### src/rtl/mips_pkg.sv
// Shared definitions for the multi-cycle MIPS main controller: opcode values,
// ALUOp / ALUSrcB / PCSrc encodings and the controller state enum.
// The TRAP state exists only when MAIN_CTRL_ILLEGAL_TRAP_EN is defined.
package mips_pkg;

  localparam logic [5:0] OP_RTYPE = 6'b000000;
  localparam logic [5:0] OP_LW    = 6'b100011;
  localparam logic [5:0] OP_SW    = 6'b101011;
  localparam logic [5:0] OP_BEQ   = 6'b000100;
  localparam logic [5:0] OP_ADDI  = 6'b001000;
  localparam logic [5:0] OP_J     = 6'b000010;

  // funct value presented to the ALU whenever it is not doing an R-type op
  localparam logic [5:0] FUNCT_ADD = 6'b100000;

  localparam logic [1:0] ALUOP_ADD   = 2'b00;
  localparam logic [1:0] ALUOP_SUB   = 2'b01;
  localparam logic [1:0] ALUOP_RTYPE = 2'b10;

  localparam logic [1:0] SRCB_B      = 2'b00;
  localparam logic [1:0] SRCB_FOUR   = 2'b01;
  localparam logic [1:0] SRCB_IMM    = 2'b10;
  localparam logic [1:0] SRCB_IMM_SH = 2'b11;

  localparam logic [1:0] PCSRC_ALU    = 2'b00;
  localparam logic [1:0] PCSRC_ALUOUT = 2'b01;
  localparam logic [1:0] PCSRC_JUMP   = 2'b10;

  typedef enum logic [3:0] {
    S_FETCH  = 4'd0,
    S_DECODE = 4'd1,
    S_MEMADR = 4'd2,
    S_MEMRD  = 4'd3,
    S_MEMWB  = 4'd4,
    S_MEMWR  = 4'd5,
    S_EXEC   = 4'd6,
    S_ALUWB  = 4'd7,
    S_BRANCH = 4'd8,
    S_ADDIEX = 4'd9,
    S_ADDIWB = 4'd10,
`ifdef MAIN_CTRL_ILLEGAL_TRAP_EN
    S_JUMP   = 4'd11,
    S_TRAP   = 4'd12
`else
    S_JUMP   = 4'd11
`endif
  } state_t;

endpackage

### src/rtl/main_control_fsm.sv
// Multi-cycle MIPS main controller. Sequences fetch/decode/execute/memory/
// writeback and drives the datapath selects, write enables and ALUOp/funct.
// Build option: MAIN_CTRL_ILLEGAL_TRAP_EN makes unknown opcodes park in a TRAP
// state with illegal=1 until reset; otherwise they retire as a NOP.
//
// Memory handshake: mem_req is held high in FETCH, MEMRD and MEMWR until the
// cycle in which mem_ready is sampled high; that cycle completes the access
// and the FSM leaves the state on the following edge. mem_ready in any other
// state is ignored.
module main_control_fsm
  import mips_pkg::*;
#(
  parameter int OP_W    = 6,
  parameter int FUNCT_W = 6
) (
  input  logic               clk,
  input  logic               reset,
  input  logic [OP_W-1:0]    opcode,
  input  logic [FUNCT_W-1:0] funct_in,
  input  logic               zero,
  input  logic               mem_ready,
  output logic               mem_req,
  output logic               MemWrite,
  output logic               IorD,
  output logic               IRWrite,
  output logic               RegDst,
  output logic               MemtoReg,
  output logic               RegWrite,
  output logic               ALUSrcA,
  output logic [1:0]         ALUSrcB,
  output logic [1:0]         ALUOp,
  output logic [FUNCT_W-1:0] funct,
  output logic [1:0]         PCSrc,
  output logic               PCWrite,
  output logic               illegal,
  output state_t             fsm_state
);

  state_t state, state_next;

  assign fsm_state = state;

  // State register; reset always lands in FETCH
  always_ff @(posedge clk) begin
    if (reset) state <= S_FETCH;
    else       state <= state_next;
  end

  // Next-state and output decode; every output forced low while reset is high
  always_comb begin
    state_next = state;
    mem_req    = 1'b0;
    MemWrite   = 1'b0;
    IorD       = 1'b0;
    IRWrite    = 1'b0;
    RegDst     = 1'b0;
    MemtoReg   = 1'b0;
    RegWrite   = 1'b0;
    ALUSrcA    = 1'b0;
    ALUSrcB    = SRCB_B;
    ALUOp      = ALUOP_ADD;
    PCSrc      = PCSRC_ALU;
    PCWrite    = 1'b0;
    illegal    = 1'b0;
    funct      = FUNCT_W'(FUNCT_ADD);

    case (state)
      S_FETCH: begin
        mem_req = 1'b1;
        ALUSrcB = SRCB_FOUR;
        if (mem_ready) begin
          IRWrite    = 1'b1;
          PCWrite    = 1'b1;
          state_next = S_DECODE;
        end
      end
      S_DECODE: begin
        ALUSrcB = SRCB_IMM_SH;
        if (opcode == OP_LW || opcode == OP_SW) state_next = S_MEMADR;
        else if (opcode == OP_RTYPE)            state_next = S_EXEC;
        else if (opcode == OP_BEQ)              state_next = S_BRANCH;
        else if (opcode == OP_ADDI)             state_next = S_ADDIEX;
        else if (opcode == OP_J)                state_next = S_JUMP;
`ifdef MAIN_CTRL_ILLEGAL_TRAP_EN
        else                                    state_next = S_TRAP;
`else
        else                                    state_next = S_FETCH;
`endif
      end
      S_MEMADR: begin
        ALUSrcA    = 1'b1;
        ALUSrcB    = SRCB_IMM;
        state_next = (opcode == OP_LW) ? S_MEMRD : S_MEMWR;
      end
      S_MEMRD: begin
        mem_req = 1'b1;
        IorD    = 1'b1;
        if (mem_ready) state_next = S_MEMWB;
      end
      S_MEMWB: begin
        RegWrite   = 1'b1;
        MemtoReg   = 1'b1;
        state_next = S_FETCH;
      end
      S_MEMWR: begin
        mem_req  = 1'b1;
        IorD     = 1'b1;
        MemWrite = 1'b1;
        if (mem_ready) state_next = S_FETCH;
      end
      S_EXEC: begin
        ALUSrcA    = 1'b1;
        ALUOp      = ALUOP_RTYPE;
        state_next = S_ALUWB;
      end
      S_ALUWB: begin
        RegWrite   = 1'b1;
        RegDst     = 1'b1;
        state_next = S_FETCH;
      end
      S_BRANCH: begin
        ALUSrcA    = 1'b1;
        ALUOp      = ALUOP_SUB;
        PCSrc      = PCSRC_ALUOUT;
        PCWrite    = zero;
        state_next = S_FETCH;
      end
      S_ADDIEX: begin
        ALUSrcA    = 1'b1;
        ALUSrcB    = SRCB_IMM;
        state_next = S_ADDIWB;
      end
      S_ADDIWB: begin
        RegWrite   = 1'b1;
        state_next = S_FETCH;
      end
      S_JUMP: begin
        PCSrc      = PCSRC_JUMP;
        PCWrite    = 1'b1;
        state_next = S_FETCH;
      end
`ifdef MAIN_CTRL_ILLEGAL_TRAP_EN
      S_TRAP: begin
        illegal    = 1'b1;
        state_next = S_TRAP;
      end
`endif
      default: state_next = S_FETCH;
    endcase

    // funct follows the instruction only while the ALU is told to decode it
    if (ALUOp == ALUOP_RTYPE) funct = funct_in;

    if (reset) begin
      mem_req  = 1'b0;
      MemWrite = 1'b0;
      IorD     = 1'b0;
      IRWrite  = 1'b0;
      RegDst   = 1'b0;
      MemtoReg = 1'b0;
      RegWrite = 1'b0;
      ALUSrcA  = 1'b0;
      ALUSrcB  = 2'b00;
      ALUOp    = 2'b00;
      PCSrc    = 2'b00;
      PCWrite  = 1'b0;
      illegal  = 1'b0;
      funct    = '0;
    end
  end

endmodule

### config.mk
export PLATFORM = ihp-sg13g2
export DESIGN_NAME = main_control_fsm
export DESIGN_NICKNAME = d
export VERILOG_FILES = /design/src/rtl/mips_pkg.sv /design/src/rtl/main_control_fsm.sv
export SDC_FILE = /design/constraint.sdc
export NUM_CORES = 1
export LEC_CHECK = 0
export BUFFER_PORTS_ARGS = -buffer_cell sg13g2_buf_2
export CORE_MARGIN = 20
export CORE_UTILIZATION = 30
export CTS_CLUSTER_DIAMETER = 50
export DETAILED_ROUTE_END_ITERATION = 12
export PLACE_DENSITY = 0.57
export SYNTH_ARGS = -nofsm -noshare
export SYNTH_HDL_FRONTEND = slang
export SYNTH_SLANG_ARGS = --single-unit
### constraint.sdc
create_clock -name clk -period 2.39 [get_ports clk]
set_clock_uncertainty 0.1 [all_clocks]
set_input_delay 0.478 -clock clk [delete_from_list [all_inputs] [get_ports clk]]
set_output_delay 0.478 -clock clk [all_outputs]
set_load 0.05 [all_outputs]
### ihp-sg13g2_excerpts/config.mk
# From ihp-sg13g2/config.mk (excerpt)
# The design's config.mk overrides what is set with ?=.
export DONT_USE_CELLS += \
sg13g2_lgcp_1 \
sg13g2_sighold \
sg13g2_slgcp_1 \
sg13g2_dfrbp_2
export IO_PLACER_V ?= Metal2
export IO_PLACER_H ?= Metal3
export MIN_ROUTING_LAYER    ?= Metal2
export MAX_ROUTING_LAYER    ?= Metal5
### ihp-sg13g2_excerpts/tech.lef
# From ihp-sg13g2/lef/sg13g2_tech.lef (excerpt)
LAYER Metal1
  TYPE ROUTING ;
  DIRECTION HORIZONTAL ;
  PITCH 0.42 ;
  WIDTH 0.16 ;
END Metal1
LAYER Metal2
  TYPE ROUTING ;
  DIRECTION VERTICAL ;
  PITCH 0.48 ;
  WIDTH 0.20 ;
END Metal2
LAYER Metal3
  TYPE ROUTING ;
  DIRECTION HORIZONTAL ;
  PITCH 0.42 ;
  WIDTH 0.20 ;
END Metal3
LAYER Metal4
  TYPE ROUTING ;
  DIRECTION VERTICAL ;
  PITCH 0.48 ;
  WIDTH 0.20 ;
END Metal4
LAYER Metal5
  TYPE ROUTING ;
  DIRECTION HORIZONTAL ;
  PITCH 0.42 ;
  WIDTH 0.20 ;
END Metal5
# From ihp-sg13g2/lef/sg13g2_stdcell.lef (excerpt)
SITE CoreSite
  CLASS CORE ;
  SIZE 0.48 BY 3.78 ;
END CoreSite
### ihp-sg13g2_excerpts/setRC.tcl
# From ihp-sg13g2/setRC.tcl (excerpt)
# kohm/um and pF/um, for estimates until the routed wires are extracted.
set_layer_rc -layer Metal2 -resistance 2.53519E-03 -capacitance 1.69121E-04
set_layer_rc -layer Metal3 -resistance 1.54329E-03 -capacitance 1.82832E-04
set_layer_rc -layer Metal4 -resistance 6.31424E-04 -capacitance 1.66454E-04
set_layer_rc -layer Metal5 -resistance 6.84051E-04 -capacitance 8.57431E-05
set_wire_rc -signal -resistance 2.07259E-03 -capacitance 1.73072E-04
set_wire_rc -clock -resistance 2.48603E-03 -capacitance 1.44812E-04
### ihp-sg13g2_excerpts/cells.lib
/* Excerpt of the cell library that the flow read, with its values unchanged. It holds, for a
   selection of cell families, the type with the most instances after synthesis of run 1. It also
   covers part of the worst setup path after layout of run 1. Delay tables are given for some arcs
   of that path, cut to the rows and columns near its slews and loads. Everything else is left out.
   */
/* ihp-sg13g2/lib/sg13g2_stdcell_typ_1p20V_25C.lib */
library (sg13g2_stdcell_typ_1p20V_25C) {
  delay_model : table_lookup;
  capacitive_load_unit (1,pf);
  leakage_power_unit : "1pW";
  time_unit : "1ns";
  voltage_unit : "1V";
  nom_temperature : 25;
  nom_voltage : 1.2;
  operating_conditions (sg13g2_stdcell_typ_1p20V_25C) {
    process : 1;
    temperature : 25;
    voltage : 1.2;
  }
  lu_table_template (TIMING_DELAY_7x7ds1) {
    variable_1 : input_net_transition;
    variable_2 : total_output_net_capacitance;
  }
  cell (sg13g2_a21oi_1) {
    area : 9.072;
    cell_leakage_power : 114.477;
    pin (Y) {
      direction : "output";
      function : "!((A1*A2)+B1)";
      max_capacitance : 0.3;
    }
    pin (A1) {
      direction : "input";
      capacitance : 0.00301392;
    }
    pin (A2) {
      direction : "input";
      capacitance : 0.00304949;
    }
    pin (B1) {
      direction : "input";
      capacitance : 0.00287829;
    }
  }
  cell (sg13g2_and2_1) {
    area : 9.072;
    cell_leakage_power : 137.61;
    pin (X) {
      direction : "output";
      function : "(A*B)";
      max_capacitance : 0.3;
    }
    pin (A) {
      direction : "input";
      capacitance : 0.00254256;
    }
    pin (B) {
      direction : "input";
      capacitance : 0.00253612;
    }
  }
  cell (sg13g2_buf_1) {
    area : 7.2576;
    pin (X) {
      direction : "output";
      function : "A";
      max_capacitance : 0.3;
      timing () {
        related_pin : "A";
        timing_sense : positive_unate;
        timing_type : combinational;
        cell_fall (TIMING_DELAY_7x7ds1) {
          index_1 ("0.0186, 0.0966");
          index_2 ("0.0234, 0.039");
          values ( \
            "0.107891, 0.142774", \
            "0.142136, 0.177085" \
          );
        }
      }
    }
    pin (A) {
      direction : "input";
      capacitance : 0.00226339;
    }
  }
  cell (sg13g2_inv_1) {
    area : 5.4432;
    pin (Y) {
      direction : "output";
      function : "!(A)";
      max_capacitance : 0.3;
      timing () {
        related_pin : "A";
        timing_sense : negative_unate;
        timing_type : combinational;
        cell_rise (TIMING_DELAY_7x7ds1) {
          index_1 ("0.0966, 0.174");
          index_2 ("0.001, 0.0234");
          values ( \
            "0.0398334, 0.127379", \
            "0.0494593, 0.16103" \
          );
        }
      }
    }
    pin (A) {
      direction : "input";
      capacitance : 0.00286745;
    }
  }
  cell (sg13g2_nand2_1) {
    area : 7.2576;
    cell_leakage_power : 81.2456;
    pin (Y) {
      direction : "output";
      function : "!(A*B)";
      max_capacitance : 0.3;
    }
    pin (A) {
      direction : "input";
      capacitance : 0.00288593;
    }
    pin (B) {
      direction : "input";
      capacitance : 0.00297812;
    }
  }
  cell (sg13g2_nand3_1) {
    area : 9.072;
    pin (Y) {
      direction : "output";
      function : "!(A*B*C)";
      max_capacitance : 0.3;
      timing () {
        related_pin : "C";
        timing_sense : negative_unate;
        timing_type : combinational;
        cell_fall (TIMING_DELAY_7x7ds1) {
          index_1 ("0.0966, 0.174");
          index_2 ("0.001, 0.0234");
          values ( \
            "0.0828929, 0.223763", \
            "0.099889, 0.250183" \
          );
        }
      }
    }
    pin (A) {
      direction : "input";
      capacitance : 0.00287977;
    }
    pin (B) {
      direction : "input";
      capacitance : 0.00300949;
    }
    pin (C) {
      direction : "input";
      capacitance : 0.00297917;
    }
  }
  cell (sg13g2_nor2_1) {
    area : 7.2576;
    cell_leakage_power : 82.9235;
    pin (Y) {
      direction : "output";
      function : "!(A+B)";
      max_capacitance : 0.3;
    }
    pin (A) {
      direction : "input";
      capacitance : 0.00304068;
    }
    pin (B) {
      direction : "input";
      capacitance : 0.00291906;
    }
  }
  cell (sg13g2_nor3_1) {
    area : 9.072;
    pin (Y) {
      direction : "output";
      function : "!(A+B+C)";
      max_capacitance : 0.3;
      timing () {
        related_pin : "C";
        timing_sense : negative_unate;
        timing_type : combinational;
        cell_rise (TIMING_DELAY_7x7ds1) {
          index_1 ("0.0186, 0.0966, 0.174, 0.3294");
          index_2 ("0.001, 0.0234");
          values ( \
            "0.05497, 0.255903", \
            "0.079928, 0.28532", \
            "0.0963977, 0.315647", \
            "0.11943, 0.375461" \
          );
        }
      }
    }
    pin (A) {
      direction : "input";
      capacitance : 0.00301098;
    }
    pin (B) {
      direction : "input";
      capacitance : 0.00302226;
    }
    pin (C) {
      direction : "input";
      capacitance : 0.00289876;
    }
  }
  cell (sg13g2_o21ai_1) {
    area : 9.072;
    cell_leakage_power : 126.64;
    pin (Y) {
      direction : "output";
      function : "!((A1+A2)*B1)";
      max_capacitance : 0.3;
    }
    pin (A1) {
      direction : "input";
      capacitance : 0.00337155;
    }
    pin (A2) {
      direction : "input";
      capacitance : 0.0033406;
    }
    pin (B1) {
      direction : "input";
      capacitance : 0.00320963;
    }
  }
}
Use of the excerpt's cells after synthesis of run 1
Instances and area: a21oi_1 (number 10, total area 90.7 µm²); nor2_1 (number 8, total area 58.1 µm²); and2_1 (number 6, total area 54.4 µm²); nor3_1 (number 6, total area 54.4 µm²); nand2_1 (number 6, total area 43.5 µm²); o21ai_1 (number 5, total area 45.4 µm²); nand3_1 (number 4, total area 36.3 µm²); inv_1 (number 4, total area 21.8 µm²); buf_1 (number 2, total area 14.5 µm²); other types (23) (number 44, total area 742.0 µm²); total (number 95, total area 1161.1 µm²).

Worst setup path after layout of run 1, arc by arc
With extracted wires. A load is pins plus wire; the timer also models wire resistance, so a delay can differ from the table's value at that load.

Path type: in2out. Input arrival: 0.4780 ns.

Arc by arc: buf_2 (pins A->X, edge in and out fall->fall, input wire delay 0.0001 ns, input slew 0.0001 ns, load capacitance 0.0097 pF, arc delay 0.0641 ns, arrival at the output 0.5421 ns); buf_1 (pins A->X, edge in and out fall->fall, input wire delay 0.0000 ns, input slew 0.0268 ns, load capacitance 0.0362 pF, arc delay 0.1396 ns, arrival at the output 0.6818 ns); inv_1 (pins A->Y, edge in and out fall->rise, input wire delay 0.0008 ns, input slew 0.1173 ns, load capacitance 0.0198 pF, arc delay 0.1211 ns, arrival at the output 0.8037 ns); nand3_1 (pins C->Y, edge in and out rise->fall, input wire delay 0.0001 ns, input slew 0.1059 ns, load capacitance 0.0082 pF, arc delay 0.1303 ns, arrival at the output 0.9341 ns); nor3_1 (pins C->Y, edge in and out fall->rise, input wire delay 0.0001 ns, input slew 0.1005 ns, load capacitance 0.0075 pF, arc delay 0.1408 ns, arrival at the output 1.0750 ns); buf_2 (pins A->X, edge in and out rise->rise, input wire delay 0.0000 ns, input slew 0.1367 ns, load capacitance 0.0548 pF, arc delay 0.1886 ns, arrival at the output 1.2637 ns).

Data arrival time: 1.2646 ns. Data required time: 1.8120 ns. Slack: 0.5474 ns.

==> summary.txt, run 1 <==
Worst setup path
  – CP arrival: ~1.3 ns
  – Crit start category: input pin
  – Worst Path Class, Setup: in -> out
  – Worst Path Required: around 1.8 ns
  – Crit path max fanout: 8
  – Type of destination of the critical path: output port

STA
  – Final Cycle Share: 0.771
  – Pins over their fanout limit: 0
  – Fin. Hold Viols: 0
  – Fmax: approximately 540 MHz
  – Min cycle time layout: ~1.8 ns
  – Slew HR: 0.883
  – Final setup margin: about 0.55 ns
  – Final-report max-slew violation count: 0
  – Setup Total Neg Slack: 0 ns
  – RSZ-0062 raised after global routing: no
  – Slew @ Worst Pin: a little under 0.3 ns
  – Final Setup Violations: 0

Synth
  – Main synth FF type: dfrbpq_1
  – Synthesized area per cell: 12.2 um^2
  – Ranking of synthesized cells by area: dfrbpq_1, a21oi_1, a221oi_1, nor2_1, and2_1
  – Multiplexer area fraction after synthesis: 0.0156
  – Complex-gate fraction of the synthesized area: 0.197
  – Cells after synthesis: 95
  – Synth Cell Area: 0.00116 mm^2
  – Synthesized flop and latch total: 4
  – Synth cell types: 32
  – Sequential share of the synthesized area: 0.169
  – Synth area leader: dfrbpq_1
  – Synth top area share: 0.169
  – Largest family of logic cells by synthesized area: simple AND/OR/NAND/NOR gates
  – Simple-gate share of the synthesized area: 0.427
  – Yosys warns: 1
  – Post-synthesis xor/xnor area fraction: 0.0375

Power and ir drop
  – Comb power frac: 0.702
  – Sequential cell fraction of total power: 0.236
  – P_int: about 0.3 mW
  – PwrDens: around 450 mW/mm^2
  – Psw: 0.366 mW
  – Sw frac: 0.550
  – Clock group share of total power: 0.063
  – LEAKAGE: between 100 and 150 nW
  – Worst IR Drop VDD: between 2 and 3 mV

Global route
  – Metal3 Use GR: 0.0660
  – Global-route wire length before repair: approximately 5300 um
  – GRT Total Usage: 0.0461
  – GR peak layer: Metal2
  – GRT Metal2 Usage: 0.126
  – Metal4 global-route usage: 0
  – Initial antenna violation count: 0
  – Vias in the first global route: approximately 810
  – Gr ovfl total: 0
  – Largest net degree at the start of global routing: 9

Finish
  – Max FFs per register: 4
  – Fin nets: roughly 160
  – Fraction of final layout cells sized beyond drive strength 1: 0.326
  – Commonest non-fill, non-tap cell in the layout: buf_2
  – Most frequent cells in the layout: buf_2, a21oi_1, nor2_1
  – Final core utilization: 0.424
  – Layout Area Growth over Synthesis: 28.1%
  – Cell Count, Final, Fillers Out: around 140
  – Antenna Cells: 0
  – Final instance area: about 0.0015 mm^2

Place
  – Placed insts: ~140
  – Port Buffers: 40
  – Worst Setup Slack post-DPL: ~0.55 ns
  – Final Wtd Congestion: roughly 0.53
  – Placement Cell Area: about 0.0015 mm^2
  – Hpwl dp: 2960 um

Detailed routing
  – Via density: ~6
  – DR DRC count: 0
  – DR vias: 823
  – Wirelength per Cell: between 20 and 25 um
  – Post-DRT Antenna Nets: 0
  – Post-Route WL: 3520 um
  – DRT iter0 DRCs: 56
  – Drt first pass iters: 4

Clocking
  – H-tree levels: 1
  – Total CTS buffers: 3
  – Cts hold-fix bufs: 0
  – Clk sinks: 4
  – Clock Path Buffers: 2
  – Clock transition at path regs: approximately 0.03 ns
  – Cts repair resizes: 0
  – Clk Tree Root Cell: buf_2
  – Post-CTS Repair Setup Buffers: 0
  – Clk Latency, worst-skew pair: between 0.1 and 0.15 ns
  – CTS tree: done

Die
  – Core area: around 0.0035 mm^2
  – Die H: ~100 um
  – Die Width: 102 um
  – Full die area: roughly 0.010 mm^2
  – Core Rows: 15
  – Tapcell count: 0
  – Initial Util: 0.331
  – Io pins: 42

Run
  – Number of max-cap violations: 0

Outcome
  – Outcome: finished, final reports clean

Min path
  – Worst min-delay path class: reg -> reg
## critical path: stages
cell and delay [ns]:
buf_2 0.06, buf_1 0.14, inv_1 0.12, nand3_1 0.13, nor3_1 0.14, buf_2 0.19
## Yosys cell counts (3+ instances only)
cell type,n
inv_1,4
nand3_1,4
nor2_1,8
xor2_1,3
and3_1,3
nand2b_1,4
a21oi_1,10
o21ai_1,5
dfrbpq_1,4
a221oi_1,4
nand2_1,6
nor3_1,6
nor4_1,3
and2_1,6
## area by class of cell
cell class                 instances  area [um^2]
fill                             248         2020
multi-input combinational         77          786
timing repair buffer              47          414
sequential                         4          196
tie                                5         36.3
inverter                           5         29.0
clock buffer                       3         27.2
## final timing paths
| kind | start | end | slack, ns | cells after the start |
|---|---|---|---|---|
| worst min-delay path | fsm_state[2] | fsm_state[2] | 0.39 | 2 |
| worst max register to register | fsm_state[0] | fsm_state[0] | 1.13 | 5 |
| worst min register to register | fsm_state[2] | fsm_state[2] | 0.39 | 2 |
| worst max-delay path | reset | PCSrc[0] | 0.55 | 6 |
## metal layers
metal / vias up / wire, um
Metal3: 8 / 1430
Metal4: 3 / 23
Metal2: 383 / 2050
Metal1: 429 / -
Metal5: - / 21
## through the flow
step	hold slack (ns)	total power, mW
finish	0.392	0.665
global route	0.449	0.710
CTS	0.395	0.667
detailed placement	0.385	0.625
global placement	0.399	0.623
floorplan	0.470	0.546
## power groups by stage
stage          Sequential, mW  Clock (mW)  Combinational (mW)
3_5_place_dp            0.157           0               0.468
3_3_place_gp            0.158           0               0.465
6_report                0.157      0.0417               0.467
2_1_floorplan           0.193           0               0.353
5_1_grt                 0.161      0.0450               0.505
4_1_cts                 0.156      0.0423               0.469
## kinds of logic after synthesis
logic type      Yosys count
compound gates           22
xor+xnor                  3
buf+inv                  12
flops                     4
mux                       1
other cells               2
simple gates             51
Power figures use the tool's default switching activity.
==> run 2: changes to the inputs <==
==> constraint.sdc (replaced) <==
create_clock -name clk -period 1.91 [get_ports clk]
set_clock_uncertainty 0.1 [all_clocks]
set_input_delay 0.382 -clock clk [delete_from_list [all_inputs] [get_ports clk]]
set_output_delay 0.382 -clock clk [all_outputs]
set_load 0.05 [all_outputs]
==> run 2 against run 1 <==
Net effect: utilization rose by 0.62 points; critical path type is now reg -> out; sequential share of layout area fell by 0.19 points; power increased by 26%; first-iteration DRC count up 1.8%.
==> summary.txt, run 2 (same netlist as run 1, synthesis figures left out) <==
Clocking
  – Post-CTS Repair Setup Buffers: 0
  – Clk Tree Root Cell: buf_2
  – CTS tree: done
  – Clk sinks: 4
  – Clock Path Buffers: 2
  – Cts repair resizes: 0
  – Cts hold-fix bufs: 0
  – H-tree levels: 1
  – Total CTS buffers: 3
  – Clk Latency, worst-skew pair: ~0.14 ns
  – Clock transition at path regs: ~0.030 ns

Power and ir drop
  – LEAKAGE: 128 nW
  – Worst IR Drop VDD: ~2.3 mV
  – PwrDens: approximately 560 mW/mm^2
  – Total power: between 0.8 and 0.9 mW

Detailed routing
  – DRT iter0 DRCs: between 50 and 60
  – Post-DRT Antenna Nets: 0
  – Drt first pass iters: 4
  – Via density: between 5 and 6
  – Post-Route WL: between 3000 and 4000 um
  – DR DRC count: 0
  – Wirelength per Cell: 24.1 um
  – DR vias: 820

Place
  – Final Wtd Congestion: between 0.5 and 0.6
  – Placed insts: 139
  – Placement Cell Area: around 0.0015 mm^2
  – Port Buffers: 40
  – Hpwl dp: between 2000 and 3000 um

Run
  – Number of max-cap violations: 0

Die
  – Full die area: 0.0104 mm^2
  – Io pins: 42
  – Die Width: 102 um
  – Core area: between 0.003 and 0.004 mm^2
  – Core Rows: 15
  – Initial Util: 0.331
  – Die H: ~100 um
  – Tapcell count: 0

Finish
  – Fraction of final layout cells sized beyond drive strength 1: 0.338
  – Fill count: about 240
  – Most frequent cells in the layout: buf_2, a21oi_1, nor2_1, buf_1
  – Layout Area Growth over Synthesis: 30.0%
  – Cell Count, Final, Fillers Out: around 140
  – Max FFs per register: 4
  – Fin nets: 160
  – Area taken by multi-input logic gates: 800 um^2
  – Antenna Cells: 0
  – Register area: 196 um^2
  – Commonest non-fill, non-tap cell in the layout: buf_2
  – Final instance area: around 0.0015 mm^2

STA
  – Fmax: 603 MHz
  – Min cycle time layout: between 1.5 and 2 ns
  – Fin. Hold Viols: 0
  – Setup Total Neg Slack: 0 ns
  – RSZ-0062 raised after global routing: no
  – Slew @ Worst Pin: approximately 0.18 ns
  – Final-report max-slew violation count: 0
  – Final Cycle Share: 0.869
  – Final Setup Violations: 0
  – Slew HR: 0.929
  – Pins over their fanout limit: 0

Outcome
  – Outcome: finished, final reports clean

Global route
  – Gr ovfl total: 0
  – GRT Total Usage: 0.0458
  – Vias in the first global route: slightly above 800
  – Initial antenna violation count: 0
  – Largest net degree at the start of global routing: 9
  – Global-route wire length before repair: 5280 um

Worst setup path
  – Worst Path Class, Setup: reg -> out
  – Cells along the critical path: buf_1 -> inv_1 -> nor2_1 -> nand3_1 -> a21oi_1 -> buf_2
  – Crit path max fanout: 8
  – Crit start category: flip-flop
  – Worst Path Required: roughly 1.4 ns
  – CP arrival: 1.18 ns
  – Type of destination of the critical path: output port
  – Slowest CP cell: dfrbpq_1
  – Delay of the slowest critical-path stage: ~0.23 ns

Min path
  – Worst min-delay path class: reg -> reg
run 2: cell types whose count changed in the layout (fill, tap and decap cells not counted), sizes merged:
cell | previous run | this run
buf | 50 | 51
run 2: final cells by class:
type	instances	area share
Tie cell	5	0.0240
Multi-Input combinational cell	77	0.530
Timing Repair Buffer	48	0.279
Inverter	5	0.0192
Clock buffer	3	0.0180
Sequential cell	4	0.130
run 2: metrics by stage:
| stage | utilization | hold WS, ns | worst slack [ns] |
|---|---|---|---|
| after global routing | 0.430 | 0.382 | 0.128 |
| final | 0.430 | 0.338 | 0.250 |
| after CTS | 0.430 | 0.341 | 0.258 |
| after global placement | 0.422 | 0.328 | 0.431 |
| after detailed placement | 0.422 | 0.331 | 0.418 |
| after floorplan | - | 0.433 | 0.154 |
run 2: worst max-delay path, delay by kind of cell (launching register included):
kind                   cells  cell delay, ns
and+or+nand+nor            2            0.21
DFF                        1            0.23
buffers and inverters      3            0.50
AOI/OAI and AO/OA          1            0.10
run 2: layer usage:
metal   GRT usage  routed length (um)  vias up
Metal3     0.0681                1400        4
Metal4          0                  15        0
Metal5          0                   0        -
Metal2      0.122                2000      385
Metal1          -                   -      431
run 2: worst paths after layout:
kind                                    from           end  slack, ns  depth (start not counted)
worst max-delay path            fsm_state[1]      RegWrite       0.25                          6
worst min register to register  fsm_state[0]  fsm_state[0]       0.34                          2
worst min-delay path            fsm_state[0]  fsm_state[0]       0.34                          2
worst max register to register  fsm_state[0]  fsm_state[0]       0.66                          5
run 2: power by group:
group | total [mW] | switching [mW] | internal (mW)
Sequential | 0.191 | 0.0317 | 0.159
Combinational | 0.595 | 0.408 | 0.188
Clock | 0.0525 | 0.0217 | 0.0306
==> run 3: changes to the inputs <==
--- a/config.mk
+++ b/config.mk
@@ -10,7 +10,8 @@
 export CORE_UTILIZATION = 30
 export CTS_CLUSTER_DIAMETER = 50
 export DETAILED_ROUTE_END_ITERATION = 12
-export PLACE_DENSITY = 0.57
+export PLACE_DENSITY = 0.59
+export RECOVER_POWER = 25
 export SYNTH_ARGS = -nofsm -noshare
 export SYNTH_HDL_FRONTEND = slang
 export SYNTH_SLANG_ARGS = --single-unit
==> constraint.sdc (replaced) <==
create_clock -name clk -period 1.4 [get_ports clk]
set_clock_uncertainty 0.1 [all_clocks]
set_input_delay 0.28 -clock clk [delete_from_list [all_inputs] [get_ports clk]]
set_output_delay 0.28 -clock clk [all_outputs]
set_load 0.05 [all_outputs]
==> run 3 against run 2 <==
Net effect: combinational power increased by 43%; worst hold slack got worse by 0.042 ns; power increased by 42%; flip-flop and latch count unchanged; die area unchanged; routed wire length decreased by 0.58%; sequential power increased by 44%.
==> summary.txt, run 3 (same netlist as run 1, synthesis figures left out) <==
Outcome
  – Outcome: finished, final reports clean

Power and ir drop
  – PwrDens: roughly 740 mW/mm^2
  – Clock group share of total power: 0.057
  – Total power: 1.19 mW
  – Worst IR Drop VDD: 2.00 mV
  – Comb power frac: 0.712
  – LEAKAGE: roughly 130 nW
  – Sequential cell fraction of total power: 0.230
  – Sw frac: 0.532
  – P_int: ~0.56 mW
  – Psw: 0.635 mW

Worst setup path
  – Critical R2R Capture: fsm_state[0]
  – Slowest CP cell: dfrbpq_2
  – Worst Path Required: 1.02 ns
  – Delay of the slowest critical-path stage: approximately 0.23 ns
  – Type of destination of the critical path: output port
  – Worst Path Class, Setup: reg -> out
  – Buf/Inv on CP: 2
  – FF-to-FF setup slack: between 0.2 and 0.25 ns
  – Crit start category: flip-flop
  – Cells along the critical path: buf_1 -> nand2b_1 -> nor2_1 -> a21oi_1 -> buf_2
  – Crit path max fanout: 8
  – Worst r2r path cells: 5
  – Critical R2R Launch: fsm_state[2]
  – Family with the most delay on the worst path: buffers and inverters
  – CP arrival: 1.00 ns

Detailed routing
  – Metal3 WL: around 1500 um
  – DR vias: 859
  – Via density: around 5.9
  – Drt first pass iters: 4
  – DRT iter0 DRCs: 77
  – Post-Route WL: roughly 3400 um
  – Max layer used: Metal4
  – Post-DRT Antenna Nets: 0
  – Metal2 wire length: roughly 1800 um
  – DR DRC count: 0
  – Wirelength per Cell: between 20 and 25 um
  – Wire length on Metal4: 37 um

Finish
  – Fin nets: roughly 160
  – Most frequent cells in the layout: buf_2, buf_1, a21oi_1
  – Commonest non-fill, non-tap cell in the layout: buf_2
  – Fraction of final layout cells sized beyond drive strength 1: 0.428
  – Antenna Cells: 0
  – Layout Area Growth over Synthesis: 38.4%
  – Max FFs per register: 4
  – Final core utilization: 0.458

Min path
  – Worst min-delay path class: reg -> reg
  – Hold wc startpoint: fsm_state[3]
  – Min-Delay Path Depth: 3
  – Hold path endpoint: fsm_state[2]

Global route
  – Initial antenna violation count: 0
  – Vias in the first global route: 900
  – Largest net degree at the start of global routing: 9
  – Global-route wire length before repair: 5350 um
  – Gr ovfl total: 0
  – GRT Total Usage: 0.0457

Die
  – Core area: 0.00351 mm^2
  – Tapcell count: 0
  – Full die area: ~0.010 mm^2
  – Core Rows: 15
  – Die H: roughly 100 um
  – Io pins: 42
  – Initial Util: 0.331
  – Die Width: 102 um

STA
  – Final Cycle Share: 0.986
  – RSZ-0062 raised after global routing: yes
  – Setup Total Neg Slack: 0 ns
  – Slew HR: 0.909
  – Fmax: around 720 MHz
  – Final-report max-slew violation count: 0
  – Slew @ Worst Pin: about 0.23 ns
  – Final Setup Violations: 0
  – Fin. Hold Viols: 0
  – Pins over their fanout limit: 0
  – Min cycle time layout: between 1 and 1.5 ns

Place
  – Port Buffers: 40
  – Hpwl dp: roughly 2900 um
  – Final Wtd Congestion: around 0.54

Clocking
  – Cts hold-fix bufs: 0
  – Clk sinks: 4
  – Total CTS buffers: 3
  – CTS tree: done
  – Post-CTS Repair Setup Buffers: 0
  – H-tree levels: 1
  – Clk Latency, worst-skew pair: around 0.13 ns
  – Clock Path Buffers: 2
  – Cts repair resizes: 0
  – Clock transition at path regs: about 0.030 ns
  – Clk Tree Root Cell: buf_2

Run
  – Number of max-cap violations: 0
==> run 3: cell count changes in the layout (fill, tap and decap cells not counted), moves of 2 or more <==
cell      delta
buf_2        -6
and2_1       -4
and2_2       +4
buf_1        +4
buf_4        +4
dfrbpq_1     -4
dfrbpq_2     +4
inv_1        -2
inv_2        +2
==> run 3: tightest hold or removal path: cells and delay by family (launching register included) <==
family          cells  cell delay (ns)
compound gates      2             0.11
buf+inv             1             0.05
flops               1             0.19
==> run 3: metrics by stage <==
step           cell area [um^2]  hold slack (ns)  cells  worst slack, ns
2_1_floorplan              1240            0.331     98           -0.128
3_3_place_gp               1530            0.297    142            0.190
3_5_place_dp               1530            0.290    142            0.157
4_1_cts                    1560            0.299    145           0.0318
5_1_grt                    1610            0.328    145          -0.0520
6_report                   1610            0.296    145           0.0193
==> run 3: layer usage <==
| layer | global-route usage | vias to the layer above |
|---|---|---|
| Metal5 | 0 | - |
| Metal1 | - | 434 |
| Metal4 | 0 | 0 |
| Metal3 | 0.0746 | 10 |
| Metal2 | 0.113 | 415 |
==> run 3: worst max-delay path by stage <==
stage,startpoint,endpoint,depth (start not counted)
finish,fsm_state[1],funct[5],5
global route,fsm_state[1],funct[5],5
CTS,fsm_state[1],RegWrite,5
detailed placement,reset,MemtoReg,4
global placement,reset,ALUOp[0],5
floorplan,fsm_state[2],MemtoReg,3
==> run 3: area by class of cell <==
class | instances | area, um^2
Fill cell | 236 | 1900
Tie cell | 5 | 36.3
Sequential cell | 4 | 203
Timing Repair Buffer | 51 | 477
Inverter | 5 | 32.7
Clock buffer | 3 | 27.2
Multi-Input combinational cell | 77 | 831
==> run 3: power by group through the flow <==
stage,sequential [mW],combinational [mW],clock (mW)
after detailed placement,0.276,0.830,0
final,0.275,0.851,0.0684
after global routing,0.285,0.921,0.0792
after CTS,0.274,0.833,0.0710
after global placement,0.273,0.835,0
after floorplan,0.338,0.622,0
